`src/rtl/fir_stereo_mac.sv`:
```
// Time-multiplexed stereo FIR: one shared multiplier walks TAPS coefficients
// for the left channel, then the right, then rounds/saturates both results.
module fir_stereo_mac #(
  parameter int TAPS = 16,
  parameter int DW   = 24,
  parameter int CW   = 16,
  parameter int FRAC = 14
) (
  input  logic                      clk,
  input  logic                      reset,
  input  logic                      sample_valid,
  input  logic [DW-1:0]             left_in,
  input  logic [DW-1:0]             right_in,
  input  logic                      coef_we,
  input  logic [$clog2(TAPS)-1:0]   coef_addr,
  input  logic [CW-1:0]             coef_wdata,
  output logic [DW-1:0]             left_out,
  output logic [DW-1:0]             right_out,
  output logic                      out_valid,
  output logic                      busy,
  output logic                      overrun
);

  localparam int AW  = $clog2(TAPS);
  localparam int PW  = DW + CW;
  localparam int ACW = PW + AW;

  localparam logic signed [ACW-1:0] HALF = ACW'(2 ** (FRAC - 1));
  localparam logic signed [ACW-1:0] MAXV = ACW'(2 ** (DW - 1) - 1);
  localparam logic signed [ACW-1:0] MINV = ~MAXV;

  typedef enum logic [1:0] {IDLE, MAC_L, MAC_R, ROUND} state_t;

  state_t state, state_nxt;

  logic [AW-1:0]         wr_ptr;
  logic [AW-1:0]         tap;
  logic [AW-1:0]         rd_idx;
  logic [DW-1:0]         dl_l [TAPS];
  logic [DW-1:0]         dl_r [TAPS];
  logic [CW-1:0]         coef [TAPS];
  logic signed [ACW-1:0] acc;
  logic signed [ACW-1:0] acc_l;

  logic                  accept;
  logic                  coef_ok;
  logic                  last_tap;
  logic [DW-1:0]         x_sel;
  logic [CW-1:0]         c_sel;
  logic signed [PW-1:0]  x_ext;
  logic signed [PW-1:0]  c_ext;
  logic signed [PW-1:0]  prod;
  logic signed [ACW-1:0] prod_ext;
  logic signed [ACW-1:0] acc_sum;

  // The out_valid cycle counts as busy, so a new pair is only taken once
  // the previous result has been presented.
  assign busy     = (state != IDLE) || out_valid;
  assign accept   = sample_valid && !busy;
  assign coef_ok  = coef_we && !busy && !sample_valid;
  assign last_tap = (tap == AW'(TAPS - 1));

  // Newest sample sits one slot behind wr_ptr; tap k reaches back k more.
  assign rd_idx   = wr_ptr - AW'(1) - tap;
  assign x_sel    = (state == MAC_R) ? dl_r[rd_idx] : dl_l[rd_idx];
  assign c_sel    = coef[tap];
  assign x_ext    = {{CW{x_sel[DW-1]}}, x_sel};
  assign c_ext    = {{DW{c_sel[CW-1]}}, c_sel};
  assign prod     = x_ext * c_ext;
  assign prod_ext = {{AW{prod[PW-1]}}, prod};
  assign acc_sum  = acc + prod_ext;

  function automatic logic [DW-1:0] sat_round(input logic signed [ACW-1:0] a);
    logic signed [ACW-1:0] r;
    r = (a + HALF) >>> FRAC;
    if (r > MAXV)
      return {1'b0, {(DW-1){1'b1}}};
    else if (r < MINV)
      return {1'b1, {(DW-1){1'b0}}};
    else
      return r[DW-1:0];
  endfunction

  always_ff @(posedge clk) begin
    if (reset)
      state <= IDLE;
    else
      state <= state_nxt;
  end

  always_comb begin
    state_nxt = state;
    case (state)
      IDLE:    if (accept)   state_nxt = MAC_L;
      MAC_L:   if (last_tap) state_nxt = MAC_R;
      MAC_R:   if (last_tap) state_nxt = ROUND;
      ROUND:                 state_nxt = IDLE;
      default:               state_nxt = IDLE;
    endcase
  end

  always_ff @(posedge clk) begin
    if (reset) begin
      wr_ptr    <= '0;
      tap       <= '0;
      acc       <= '0;
      acc_l     <= '0;
      left_out  <= '0;
      right_out <= '0;
      out_valid <= 1'b0;
      overrun   <= 1'b0;
      for (int unsigned i = 0; i < TAPS; i++) begin
        dl_l[i] <= '0;
        dl_r[i] <= '0;
        coef[i] <= '0;
      end
      coef[0] <= CW'(2 ** FRAC);
    end else begin
      out_valid <= 1'b0;

      if (sample_valid && busy)
        overrun <= 1'b1;

      if (accept) begin
        dl_l[wr_ptr] <= left_in;
        dl_r[wr_ptr] <= right_in;
        wr_ptr       <= wr_ptr + AW'(1);
        acc          <= '0;
        tap          <= '0;
      end

      if (coef_ok)
        coef[coef_addr] <= coef_wdata;

      case (state)
        MAC_L: begin
          tap <= tap + AW'(1);
          if (last_tap) begin
            acc_l <= acc_sum;
            acc   <= '0;
          end else begin
            acc   <= acc_sum;
          end
        end
        MAC_R: begin
          tap <= tap + AW'(1);
          acc <= acc_sum;
        end
        ROUND: begin
          left_out  <= sat_round(acc_l);
          right_out <= sat_round(acc);
          out_valid <= 1'b1;
        end
        default: ;
      endcase
    end
  end

endmodule

```
`config.mk`:
```
export PLATFORM = asap7
export DESIGN_NAME = fir_stereo_mac
export DESIGN_NICKNAME = d
export VERILOG_FILES = /design/src/rtl/fir_stereo_mac.sv
export SDC_FILE = /design/constraint.sdc
export NUM_CORES = 2
export LEC_CHECK = 0
export BUFFER_PORTS_ARGS = -buffer_cell BUFx4_ASAP7_75t_R
export CELL_PAD_IN_SITES_DETAIL_PLACEMENT = 1
export CELL_PAD_IN_SITES_GLOBAL_PLACEMENT = 1
export CORE_ASPECT_RATIO = 0.9
export CORE_MARGIN = 1
export CORE_UTILIZATION = 52
export CORNER = TC
export CTS_BUF_LIST = BUFx4_ASAP7_75t_R
export DETAILED_ROUTE_END_ITERATION = 6
export HOLD_SLACK_MARGIN = 5.0
export PLACE_DENSITY = 0.85
export RECOVER_POWER = 100
export SLEW_MARGIN = 20
export SYNTH_ARGS = -nofsm -noshare
export SYNTH_HDL_FRONTEND = slang
export SYNTH_SLANG_ARGS = --single-unit
```
`constraint.sdc`:
```
# times in ps, capacitances in fF
create_clock -name clk -period 1754 [get_ports clk]
set_input_delay 350.8 -clock clk [delete_from_list [all_inputs] [get_ports clk]]
set_output_delay 350.8 -clock clk [all_outputs]
set_load 1 [all_outputs]
```
==> results.tsv <==
metric	value	unit
Reg-to-Reg Start	wr_ptr[0]	
Hold Path End	right_out[14]	
Layout fillers	13605	
Slew Viols, Final	1123	
Max clock buf depth	3	
register bit total from synthesis	1163	
sequential group share of total power	30.3	%
hold buffers post-CTS	0	
Tightest Pin Transition	719	ps
Slowest-stage cell, CP	BUFx2	
startpoint types	flip-flop	
CP Capture Type	flip-flop	
via count	75403	
FP Rows	158	
commonest non-fill, non-tap cell in the layout	DFFHQNx1	
RSZ-0062 raised after global routing	false	
Slew HR	-125	%
HPWL after DPL	16.8	mm
Netlist cell types	46	
Buffers on Ports	122	
Max Cap Violations	3	
Pwr per Cell Area	2580	nW/um^2
Net Count, Synth	8927	
Internal Dissipation	1.67	mW
vias in the first global route	70553	
FF+latch area	339	sq um
critical-path maximum fanout	110	
clock latency on the worst-skew pair	148	ps
min-delay src	right_out[14]	
Hold Fails Final Rpt	0	
Boundary Pins	123	
Final Wtd Congestion	0.589	
R2R setup slack	107	ps
Die Span X	49.5	microns
CTS clk-pin slew, worst paths	18	ps
Final Util	52.9	%
outcome	complete, but fails checks	
grt ovf	0	
CTS tree	built	
root buffer cell	BUFx4	
Worst EP required	1870	ps
drt drc	0	
H-tree levels	4	
largest area contributor in the netlist	DFFHQNx1	
worst reg2reg path depth	33	
Num CTS Buffers	198	
multi-input logic area	615	sq um
antenna cells	0	
share of cells above drive strength 1	37.4	%
gr usage total	13.9	%
Leak	1080	nW
Area contributors post-synth	DFFHQNx1 32%, OAI21x1 10%, OA21x2 9.6%, FAx1 8.0%, BUFx2 5.0%	
commonest cells after routing, fill and taps aside	1161 x DFFHQNx1, 1067 x INVx1, 993 x OA21x2	
Critical Path Stages	33	
Syn-to-layout area delta	1.32	%
Ys Warns	1	
final WL	26.0	mm
fmax	0.607	GHz
mean post-synth cell area	0.125	sq um
Synth Instances	8443	
buffers plus inverters on the worst setup path	7	
Post-synth top flop	DFFHQNx1	
Iter 0 DRT Violations	1686	
peak supply drop	1.87	mV
Seq/Total Area, Yosys	32.1	%
Synth top area share	32.1	%
Antenna Violating Nets Remaining	0	
global-route wire length before repair	39.6	mm
worst hold stages	1	
Net Sw Power	1.09	mW
combinational power share	48.3	%
Sink Count	1163	
Via density	8.71	
routed length per placed instance	3.00	microns
worst hold-check path type	flip-flop to flip-flop	
asr flop ratio synth	0	%
Setup violations, final	0	
violated checks	max-capacitance violations, max-slew violations	
Reg-to-Reg End	acc[43]	
critical path type	flip-flop to flip-flop	
Crit path largest cell delay	144	ps
setup bufs post-CTS	0	
Clock power frac	21.4	%
largest net degree at the start of global routing	120	
CORE AREA	2020	sq um
delay-heaviest family, CP	adder cells	
clk_skew	19.1	ps
Tmin final	1647	ps
synthesized cell area	1060	sq um
CP Data Arrival Time	1762	ps
TritonRoute pass-1 iters	6	
post-CTS sizing	0	
Nets	8630	
Power Total	2.76	mW
die area	2220	sq um
Net Sw Frac	39.5	%
total negative slack	0	ps
Initial Utilization	52.2	%
Die Ht	44.8	microns
final period utilization	93.9	%
-- power by group through the flow --
stage,Sequential [mW],Combinational (mW),Clock (mW)
3_3_place_gp,0.866,1.31,0
6_report,0.837,1.33,0.589
5_1_grt,0.837,1.39,0.621
3_5_place_dp,0.866,1.32,0
2_1_floorplan,0.859,1.19,0
4_1_cts,0.837,1.32,0.591
-- final cells by class --
| cell class | count | area share, % |
|---|---|---|
| Timing Repair Buffer | 258 | 2.33 |
| Clock buffer | 284 | 2.71 |
| Multi-Input combinational cell | 5455 | 57.4 |
| Sequential cell | 1163 | 31.7 |
| Clock inverter | 35 | 0.412 |
| Tap cell | 396 | 1.08 |
| Inverter | 1070 | 4.38 |
-- per-stage QoR --
step	hold WS [ps]	cells	cell area, sq um	setup slack, ps
finish	62.5	8661	1070	107
global route	63.8	8661	1070	83.9
CTS	62.8	8650	1070	217
detailed placement	62.8	8331	1040	244
global placement	62.2	8325	1040	255
floorplan	59.0	8443	1060	414
-- registers in the layout (all words and copies together), names as in the netlist, 4 cells and up, named ones only --
name,flops
dl_r,384
coef,256
wr_ptr,4
left_out,24
acc,44
dl_l,384
acc_l,31
tap,4
right_out,24
-- synth_stat cells, types with 2 or more instances --
master and number:
AND2x2 504, AND3x1 100, AND4x1 21, AND5x1 5
AO211x2 22, AO21x1 521, AO221x1 17, AO22x1 6
AO31x2 2, AO32x1 145, AO33x2 3, AOI211x1 19
AOI21x1 47, AOI221x1 6, AOI22x1 2, BUFx2 732
BUFx3 8, BUFx4f 3, BUFx5 4, BUFx6f 8
DFFHQNx1 1163, FAx1 412, INVx1 1068, INVx2 2
MAJx2 73, NAND2x1 356, NAND3x1 7, NOR2x1 131
NOR3x1 4, OA211x2 430, OA21x2 993, OA22x2 2
OA31x2 3, OA33x2 6, OAI21x1 905, OAI22x1 28
OR2x2 254, OR3x1 170, OR4x1 36, OR5x1 4
XNOR2x1 7, XNOR2x2 133, XOR2x2 78
-- logic make-up (layout without fill, tap and decap cells) --
| kind of cell | after synthesis | after routing | synth area share, % |
|---|---|---|---|
| xor gates and xnor gates | 218 | 218 | 3.32 |
| adders and majority gates | 485 | 485 | 8.86 |
| buffers and inverters | 1825 | 1647 | 9.73 |
| and+or+nand+nor | 1594 | 1594 | 13.4 |
| AOI/OAI and AO/OA | 3158 | 3158 | 32.6 |
| DFF | 1163 | 1163 | 32.1 |
-- worst max path at each step --
stage	start	to	slack (ps)
floorplan	wr_ptr[0]	acc_l[43]	414
global placement	tap[0]	acc_l[43]	255
detailed placement	tap[0]	acc_l[43]	244
CTS	tap[0]	acc[43]	217
global route	wr_ptr[0]	acc[37]	84
finish	wr_ptr[0]	acc[43]	107
-- routing by layer --
layer	global-route usage, %	vias to the layer above	routed length [microns]
M1	-	26735	-
M2	33.5	43487	9410
M3	28.8	4733	13000
M4	3.53	443	3220
M5	1.81	3	408
M6	0	2	0
M7	0.0174	-	4
(Power assumes the default switching activity.)
